[src/rtl/cal_loader.sv]
// Calibration coefficient loader: receives a checksummed byte-stream frame into a shadow
// bank and atomically commits it to the active bank that rd_data reads from.
module cal_loader #(
    parameter int unsigned W          = 16,
    parameter int unsigned N_CHANNELS = 8,
    parameter logic [7:0]  HEADER     = 8'hCA,
    localparam int unsigned N_ENTRIES = 2 * N_CHANNELS,
    localparam int unsigned AW        = $clog2(N_ENTRIES)
) (
    input  logic                clk,
    input  logic                rst,
    input  logic [7:0]          in_byte,
    input  logic                in_valid,
    output logic                in_ready,
    input  logic                abort,
    input  logic [AW-1:0]       rd_addr,
    output logic signed [W-1:0] rd_data,
    output logic                busy,
    output logic                done,
    output logic                err
);

    typedef enum logic [2:0] {
        StIdle,
        StDataHi,
        StDataLo,
        StCheck,
        StCommit
    } state_t;

    localparam logic [AW-1:0] LastIdx = AW'(N_ENTRIES - 1);
    localparam logic [W-1:0]  Unity   = W'(16'h0400);

    state_t        state_q, state_d;
    logic [AW-1:0] idx_q;
    logic [7:0]    sum_q;
    logic [7:0]    hi_q;
    logic          err_q;
    logic [W-1:0]  shadow_q [N_ENTRIES];
    logic [W-1:0]  active_q [N_ENTRIES];
    logic          accept;
    logic          take;

    assign in_ready = (state_q != StCommit);
    assign accept   = in_valid && in_ready;
    // A byte presented while abort is high is dropped, never interpreted.
    assign take     = accept && !abort;
    assign busy     = (state_q != StIdle);
    assign done     = (state_q == StCommit);
    assign err      = err_q;

    always_comb begin
        state_d = state_q;
        case (state_q)
            StIdle:   if (take && in_byte == HEADER) state_d = StDataHi;
            StDataHi: if (take) state_d = StDataLo;
            StDataLo: if (take) state_d = (idx_q == LastIdx) ? StCheck : StDataHi;
            StCheck:  if (take) state_d = (in_byte == sum_q) ? StCommit : StIdle;
            StCommit: state_d = StIdle;
            default:  state_d = StIdle;
        endcase
        // COMMIT always completes, even under abort.
        if (abort && state_q != StCommit) state_d = StIdle;
    end

    always_ff @(posedge clk or posedge rst) begin
        if (rst) state_q <= StIdle;
        else     state_q <= state_d;
    end

    always_ff @(posedge clk or posedge rst) begin
        if (rst) begin
            idx_q <= '0;
            sum_q <= '0;
            hi_q  <= '0;
            err_q <= 1'b0;
            for (int i = 0; i < N_ENTRIES; i++) begin
                active_q[i] <= i[0] ? Unity : '0;
            end
        end else begin
            err_q <= take && (state_q == StCheck) && (in_byte != sum_q);
            if (take) begin
                case (state_q)
                    StIdle: begin
                        if (in_byte == HEADER) begin
                            idx_q <= '0;
                            sum_q <= '0;
                        end
                    end
                    StDataHi: begin
                        hi_q  <= in_byte;
                        sum_q <= sum_q + in_byte;
                    end
                    StDataLo: begin
                        sum_q <= sum_q + in_byte;
                        idx_q <= idx_q + 1'b1;
                    end
                    default: ;
                endcase
            end
            if (state_q == StCommit) active_q <= shadow_q;
        end
    end

    // Shadow contents are don't-care after reset, so no reset term.
    always_ff @(posedge clk) begin
        if (take && state_q == StDataLo) shadow_q[idx_q] <= W'({hi_q, in_byte});
    end

    always_comb begin
        rd_data = '0;
        if (32'(rd_addr) < N_ENTRIES) rd_data = active_q[rd_addr];
    end

endmodule

[config.mk]
export PLATFORM = asap7
export DESIGN_NAME = cal_loader
export DESIGN_NICKNAME = d
export VERILOG_FILES = /design/src/rtl/cal_loader.sv
export SDC_FILE = /design/constraint.sdc
export NUM_CORES = 1
export LEC_CHECK = 0
export BUFFER_PORTS_ARGS = -buffer_cell BUFx2_ASAP7_75t_R
export CAP_MARGIN = 0
export CORE_UTILIZATION = 45
export CORNER = TC
export DETAILED_ROUTE_END_ITERATION = 8
export PLACE_DENSITY = 0.7
export SETUP_SLACK_MARGIN = 2.0
export SYNTH_ARGS = -nofsm -noshare
export SYNTH_HDL_FRONTEND = slang
export SYNTH_SLANG_ARGS = --single-unit
[constraint.sdc]
# times in ps, capacitances in fF
create_clock -name clk -period 1850 [get_ports clk]
set_input_delay 277.5 -clock clk [delete_from_list [all_inputs] [get_ports clk]]
set_output_delay 277.5 -clock clk [all_outputs]
set_load 2 [all_outputs]
==> results of run 1 <==
-- critical path, stage by stage --
cell and delay [ps]:
BUFx2 14, BUFx3 35, INVx2 101, OA211x2 87, AO21x1 24, AO21x1 28
AO21x1 27, BUFx2 24
-- report_power, final --
group	total (mW)	leakage [nW]	internal, mW	switching (mW)
combinational	0.0385	208	0.0126	0.0257
sequential	0.264	94.3	0.263	0.00168
clock	0.265	20.0	0.143	0.121
total	0.568	322	0.418	0.149
-- cells in the mapped netlist, drive strengths merged --
master and count:
AO211 1, BUF 206, OR4 3, DFFHQN 256, XOR2 1, DFFASRHQN 280
AO21 59, MAJ 3, AO32 2, FA 1, OR3 41, XNOR2 10
OA21 266, OAI21 21, OR2 20, TIEHI 1, NAND2 385, NOR2 5
NOR3 4, AOI211 1, OA211 117, INV 147, AND3 203, NAND3 1
OA222 1, OR5 3, AND2 124, AOI21 274, OA221 1, AOI22 1
AND4 9
-- layer usage --
metal / vias to the layer above / wire, um / share of wire
M1: 8214 / - / -
M2: 13300 / 2940 / 0.38
M3: 1532 / 3860 / 0.49
M4: 97 / 889 / 0.11
M5: 0 / 139 / 0.018
M6: 0 / 0 / 0
M7: - / 0 / 0
-- final cells by class --
| type | instances | area share |
|---|---|---|
| Clock buffer | 46 | 0.0327 |
| Clock inverter | 6 | 0.00153 |
| Inverter | 147 | 0.0173 |
| Multi-Input combinational cell | 1557 | 0.406 |
| Sequential cell | 536 | 0.475 |
| Tap cell | 261 | 0.0200 |
| Tie cell | 280 | 0.0322 |
| Timing Repair Buffer | 62 | 0.0151 |
-- kinds of logic after synthesis --
group,after synthesis,share of synthesized area
compound gates,744,0.228
xor+xnor,11,0.00494
fa+ha+maj,4,0.00167
buf+inv,353,0.0614
flops,536,0.506
other cells,1,0.000122
simple gates,798,0.197
-- sequential cells by signal, summed over array words and instances, names as in the netlist --
signal / count
shadow_q: 256
sum_q: 8
active_q: 256
hi_q: 8
idx_q: 4
state_q: 3
err: 1
-- worst paths after layout --
kind	start	slack, ps	end	depth (start not counted)
setup / recovery	rd_addr[1]	915	rd_data[11]	8
hold / removal	shadow_q[15]$_DFFE_PP_	52	shadow_q[15]$_DFFE_PP_	1
setup reg to reg	state_q[0]$_DFFE_PP0P_	1271	active_q[55]$_DFFE_PP0P_	5
hold reg to reg	shadow_q[15]$_DFFE_PP_	52	shadow_q[15]$_DFFE_PP_	1
max in group asynchronous	rst	1343	active_q[2]$_DFFE_PP0P_	4
min in group asynchronous	rst	203	active_q[218]$_DFFE_PP0P_	2
-- metrics by stage --
stage	total power, mW	std cells
floorplan	0.304	2726
global placement	0.311	2842
detailed placement	0.311	2842
CTS	0.568	2894
global route	0.579	2895
finish	0.568	2895
==> flow_summary.json, run 1 <==
{
  "grt_max_degree": 111,
  "finalHoldViolations": 0,
  "syn_inst": 2447,
  "grt_remaining_overflow": 0,
  "power_density_nw_per_um2": 1490,
  "tightest_slew_ps": 358,
  "detail_route.wirelength_um": 7830,
  "layout_commonest_cell": "NAND2x1",
  "fin_hold_ws_ps": 51.9,
  "route.detailed.drc": 0,
  "design_area_um2": 380,
  "die_area_um2": 910,
  "maxSlewHeadroom": -0.117,
  "hp-class": "register to register",
  "cts_tree": "done",
  "yosys.area.top_type": "DFFASRHQNx1",
  "setup_ws_ps": 915,
  "mostFrequentLayoutCells": "385 x NAND2x1, 280 x DFFASRHQNx1, 280 x TIEHIx1",
  "cp.required_ps": 1573,
  "clk_latency_ps": 103,
  "p_leak_nw": 322,
  "gr-max-usage-layer": "M2",
  "fillCellCount": 3799,
  "synth_warnings": 1,
  "htree_levels": 1,
  "die_h_um": 30.2,
  "cts.repair.resized": 0,
  "use_m4": 0.0203,
  "antenna_cells": 0,
  "path_class": "input port to primary output",
  "cts_made_buffers": 28,
  "viasPerCell": 8.01,
  "coreArea_um2": 790,
  "start_kind": "input port",
  "grt_use_m2": 0.260,
  "syn2layout_area_growth_pct": 6.49,
  "violations": "slew limit",
  "synth.distinct_cells": 36,
  "post_dp_cell_area_um2": 367,
  "rsz0062_at_grt": "false",
  "period_minus_slack_ps": 935,
  "grt_use_m3": 0.212,
  "vias": 23200,
  "period_share": 0.506,
  "grt_pass1_wl_um": 11900,
  "wire_per_inst_um": 2.71,
  "multi_input_area_um2": 154,
  "firstDrtPassIters": 4,
  "synth.top_cell.area_share": 0.297,
  "fmaxAchievable_mhz": 1070,
  "layout.nets": 2629,
  "grt_usage": 0.103,
  "start_util": 0.452,
  "finalSetupTns_ps": 0,
  "skew_ps": 11.7,
  "finalCoreUtilization": 0.481,
  "ys_ff_latch": 536,
  "grt_pass1_vias": 20700,
  "status": "complete, but fails checks",
  "place_hpwl_um": 4730,
  "ir_worst_vdd_mv": 0.796,
  "seqCellArea_um2": 181,
  "ant_nets": 0,
  "cts.sinks": 536,
  "cts_setup_buffers": 0,
  "avgSynthCellArea_um2": 0.146,
  "drive_gt1_frac": 0.252,
  "clk_pin_slew_ps": 17,
  "clockBufferDepth": 3,
  "drt_iter0_markers": 593,
  "synth_area_leaders": "DFFASRHQNx1 30%, DFFHQNx1 21%, NAND2x1 9.4%",
  "end_kind": "primary output",
  "crit_path_max_fanout": 62,
  "die_w_um": 30.2,
  "setup_viol": 0,
  "cp.arrival_ps": 658,
  "rows": 104,
  "place_ws_ps": 939,
  "synth_area_um2": 357,
  "port_buffers": 35,
  "max_cap_violations": 0,
  "io_pins": 36,
  "cts_root_buf": "BUFx8",
  "seq_area_frac_synth": 0.506,
  "gp_congestion": 0.560,
  "final_max_slew_viol_count": 33,
  "hold_buffers": 0
}
Power figures use the tool's default switching activity.
==> run 2, diff against run 1 <==
PLACE_DENSITY = 0.72   (was 0.7)
clock period = 820 ps   (was 1850 ps; I/O delays follow)
==> flow_summary.json, run 2 (synthesized netlist as in run 1, its figures left out) <==
{
  "status": "complete, but fails checks",
  "violations": "slew limit",
  "vias": 23400,
  "hold_buffers": 0,
  "m2Wirelength_um": 2950,
  "cts_setup_buffers": 0,
  "grt_pass1_vias": 20300,
  "io_pins": 36,
  "finalHoldViolations": 0,
  "dr_wl_m4_um": 912,
  "slowest_delay_ps": 112,
  "syn2layout_area_growth_pct": 6.48,
  "cp.required_ps": 697,
  "die_h_um": 30.2,
  "layout_commonest_cell": "NAND2x1",
  "cts.repair.resized": 0,
  "setup_viol": 0,
  "htree_levels": 1,
  "fillCellCount": 3672,
  "grt_pass1_wl_um": 12000,
  "cts_tree": "done",
  "end_kind": "primary output",
  "finalCoreUtilization": 0.481,
  "mostFrequentLayoutCells": "385 x NAND2x1, 280 x DFFASRHQNx1, 280 x TIEHIx1",
  "start_util": 0.452,
  "skew_ps": 13.4,
  "route.detailed.drc": 0,
  "gp_congestion": 0.592,
  "layout.nets": 2626,
  "rsz0062_at_grt": "false",
  "hp-class": "input port to asynchronous set/reset pin",
  "final_max_slew_viol_count": 42,
  "wl_m3_um": 3900,
  "tightest_slew_ps": 376,
  "firstDrtPassIters": 4,
  "grt_max_degree": 131,
  "power_density_nw_per_um2": 3330,
  "coreArea_um2": 790,
  "cp_slowest_cell": "INVx2",
  "port_buffers": 35,
  "place_hpwl_um": 5010,
  "crit_path_max_fanout": 62,
  "crit_family": "buffers and inverters",
  "detail_route.wirelength_um": 7970,
  "grt_remaining_overflow": 0,
  "start_kind": "input port",
  "cts_made_buffers": 29,
  "cp.buffers_inverters": 3,
  "fmaxAchievable_mhz": 1440,
  "ant_nets": 0,
  "max_cap_violations": 0,
  "ir_worst_vdd_mv": 2.07,
  "cts_root_buf": "BUFx8",
  "p_total_mw": 1.27,
  "cts.sinks": 536,
  "viasPerCell": 8.10,
  "period_minus_slack_ps": 694,
  "period_share": 0.846,
  "grt_usage": 0.104,
  "antenna_cells": 0,
  "clockBufferDepth": 3,
  "drive_gt1_frac": 0.252,
  "maxSlewHeadroom": -0.175,
  "clk_latency_ps": 105,
  "clk_pin_slew_ps": 17,
  "wire_per_inst_um": 2.75,
  "die_w_um": 30.2,
  "die_area_um2": 910,
  "crit_chain": "BUFx2 -> INVx2 -> OA211x2 -> OA21x2 -> AO21x1 -> AO21x1 -> BUFx2",
  "cp.arrival_ps": 571,
  "top_regs": "active_q x256, shadow_q x256",
  "p_leak_nw": 320,
  "drt_iter0_markers": 573,
  "finalSetupTns_ps": 0,
  "rows": 104,
  "path_class": "input port to primary output"
}
## run 2: worst reg2reg max path: stages, from the launching register on
cell         delay [ps]
DFFASRHQNx1          97
AND2x2              107
AND2x2              104
INVx4                38
BUFx3                93
AOI21x1              60
## run 2: area by class of cell
class	instances	area [um^2]	share of cell area
Clock buffer	49	12.1	0.0319
Clock inverter	5	0.933	0.00245
Inverter	147	6.63	0.0174
Multi-Input combinational cell	1557	154	0.406
Sequential cell	536	181	0.475
Tap cell	261	7.61	0.0200
Tie cell	280	12.2	0.0322
Timing Repair Buffer	58	5.57	0.0146
## run 2: metal layers
layer,up-vias,GRT usage,part of all wire
M1,8208,-,-
M2,13400,0.265,0.37
M3,1691,0.211,0.49
M4,112,0.0162,0.11
M5,2,0.0181,0.026
M6,0,0,0.00013
M7,-,0,0
## run 2: final timing paths
path / to / cells past startpoint / startpoint / slack (ps)
max: rd_data[15] / 7 / rd_addr[1] / 126
min: active_q[201]$_DFFE_PP0P_ / 2 / rst / 34
max reg2reg: active_q[200]$_DFFE_PP0P_ / 5 / state_q[0]$_DFFE_PP0P_ / 290
min reg2reg: shadow_q[15]$_DFFE_PP_ / 1 / shadow_q[15]$_DFFE_PP_ / 52
max in group asynchronous: active_q[20]$_DFFE_PP0P_ / 4 / rst / 571
min in group clk: shadow_q[15]$_DFFE_PP_ / 1 / shadow_q[15]$_DFFE_PP_ / 52
## run 2: power breakdown
part	total [mW]	internal [mW]	switching, mW
clock network	0.583	0.311	0.272
logic	0.0858	0.0288	0.0568
registers	0.598	0.593	0.00495
## run 2: metrics by stage
| stage | hold slack [ps] | setup WS, ps | instances | area (um^2) |
|---|---|---|---|---|
| after detailed placement | 52.3 | 154 | 2838 | 367 |
| after global placement | 51.9 | 162 | 2838 | 367 |
| after floorplan | 50.7 | 158 | 2726 | 369 |
| after global routing | 33.3 | 112 | 2893 | 380 |
| final | 34.0 | 126 | 2893 | 380 |
| after CTS | 37.2 | 155 | 2892 | 380 |
==> run 3, diff against run 2 <==
PLACE_DENSITY = 0.7   (was 0.72)
clock period = 700 ps   (was 820 ps; I/O delays follow)
==> flow_summary.json, run 3 (synthesized netlist as in run 1, its figures left out) <==
{
  "route.detailed.drc": 0,
  "clk_latency_ps": 104,
  "io_pins": 36,
  "top_regs": "active_q x256, shadow_q x256",
  "cts.sinks": 536,
  "layout_commonest_cell": "NAND2x1",
  "dp_cells": 2843,
  "fin_hold_ws_ps": 17.4,
  "path_class": "register to primary output",
  "place_hpwl_um": 4780,
  "start_kind": "register",
  "tightest_slew_ps": 369,
  "vias": 23200,
  "period_share": 0.782,
  "ir_worst_vdd_mv": 2.74,
  "finalSetupTns_ps": 0,
  "htree_levels": 1,
  "final_max_slew_viol_count": 38,
  "finalCoreUtilization": 0.480,
  "r2r-end": "shadow_q[144]$_DFFE_PP_",
  "cts.repair.resized": 0,
  "rows": 104,
  "cts_root_buf": "BUFx8",
  "drt_iter0_markers": 563,
  "antenna_cells": 0,
  "port_buffers": 35,
  "seqCellArea_um2": 181,
  "cts_tree": "done",
  "end_kind": "primary output",
  "grt_usage": 0.104,
  "power_density_nw_per_um2": 3820,
  "max_cap_violations": 0,
  "clockBufferDepth": 3,
  "hold_buffers": 0,
  "r2r_slack_ps": 199,
  "setup_viol": 0,
  "ant_nets": 0,
  "p_total_mw": 1.45,
  "p_leak_nw": 318,
  "viasPerCell": 8.03,
  "start_util": 0.452,
  "die_h_um": 30.2,
  "period_minus_slack_ps": 547,
  "layout.nets": 2629,
  "cts_made_buffers": 28,
  "grt_pass1_wl_um": 11900,
  "drive_gt1_frac": 0.252,
  "m2Wirelength_um": 2990,
  "cts_setup_buffers": 0,
  "finalHoldViolations": 0,
  "maxSlewHeadroom": -0.152,
  "firstDrtPassIters": 4,
  "cp.required_ps": 595,
  "violations": "slew limit",
  "die_w_um": 30.2,
  "grt_remaining_overflow": 0,
  "die_area_um2": 910,
  "fillCellCount": 3821,
  "wl_m3_um": 4010,
  "dr_wl_m4_um": 824,
  "clk_pin_slew_ps": 19,
  "status": "complete, but fails checks",
  "r2r_cells": 6,
  "hp-class": "input port to asynchronous set/reset pin",
  "grt_max_degree": 146,
  "coreArea_um2": 790,
  "crit_path_max_fanout": 35,
  "timing.rr.start": "state_q[1]$_DFFE_PP0P_",
  "rsz0062_at_grt": "false",
  "cp.arrival_ps": 442,
  "fmaxAchievable_mhz": 1830,
  "multi_input_area_um2": 154,
  "wire_per_inst_um": 2.74,
  "mostFrequentLayoutCells": "385 x NAND2x1, 280 x DFFASRHQNx1, 280 x TIEHIx1",
  "detail_route.wirelength_um": 7920,
  "gp_congestion": 0.574,
  "grt_pass1_vias": 20400,
  "instances_no_fill": 2895,
  "skew_ps": 13.5,
  "syn2layout_area_growth_pct": 6.08
}
-- run 3: cell types whose count changed in the layout (fill, tap and decap cells not counted), moves of 2 or more --
cell          before  now
BUFx3             14   20
BUFx10             2    7
BUFx24             5    0
BUFx4f             6    2
BUFx2             43   41
CKINVDCx5p33       2    0
INVx3              3    5
-- run 3: worst max-delay path: stages (launching register included) --
cell,delay [ps]
DFFASRHQNx1,96
AND2x2,35
AND2x2,71
BUFx3,74
BUFx2,42
-- run 3: where the power goes --
group	internal (mW)	switching, mW
Combinational	0.0333	0.0672
Sequential	0.695	0.00548
Clock	0.325	0.321
Total	1.05	0.394
-- run 3: cell type report --
type,count,share of cell area
Clock buffer,44,0.0283
Multi-Input combinational cell,1557,0.407
Timing Repair Buffer,62,0.0142
Clock inverter,8,0.00292
Tap cell,261,0.0201
Tie cell,280,0.0323
Sequential cell,536,0.477
Inverter,147,0.0175
-- run 3: routing by layer --
metal,vias to the layer above,share of wire,GRT usage
M7,-,0,0
M6,0,0,0
M5,0,0.013,0.00905
M4,85,0.10,0.0159
M3,1433,0.51,0.220
M2,13500,0.38,0.258
M1,8213,-,-
-- run 3: per-stage QoR --
stage | worst slack (ps) | cell area, um^2
after global placement | 191 | 367
after global routing | 142 | 379
after CTS | 155 | 379
after floorplan | 55.9 | 369
final | 153 | 379
after detailed placement | 194 | 367
-- run 3: worst max-delay path by stage --
| stage | start | to | slack (ps) | cells past startpoint |
|---|---|---|---|---|
| after floorplan | rst | active_q[106]$_DFFE_PP1P_ | 56 | 1 |
| after detailed placement | rd_addr[0] | rd_data[10] | 194 | 8 |
| after global placement | in_valid | shadow_q[89]$_DFFE_PP_ | 191 | 7 |
| final | state_q[0]$_DFFE_PP0P_ | done | 153 | 4 |
| after CTS | state_q[0]$_DFFE_PP0P_ | done | 155 | 4 |
| after global routing | state_q[0]$_DFFE_PP0P_ | done | 142 | 4 |
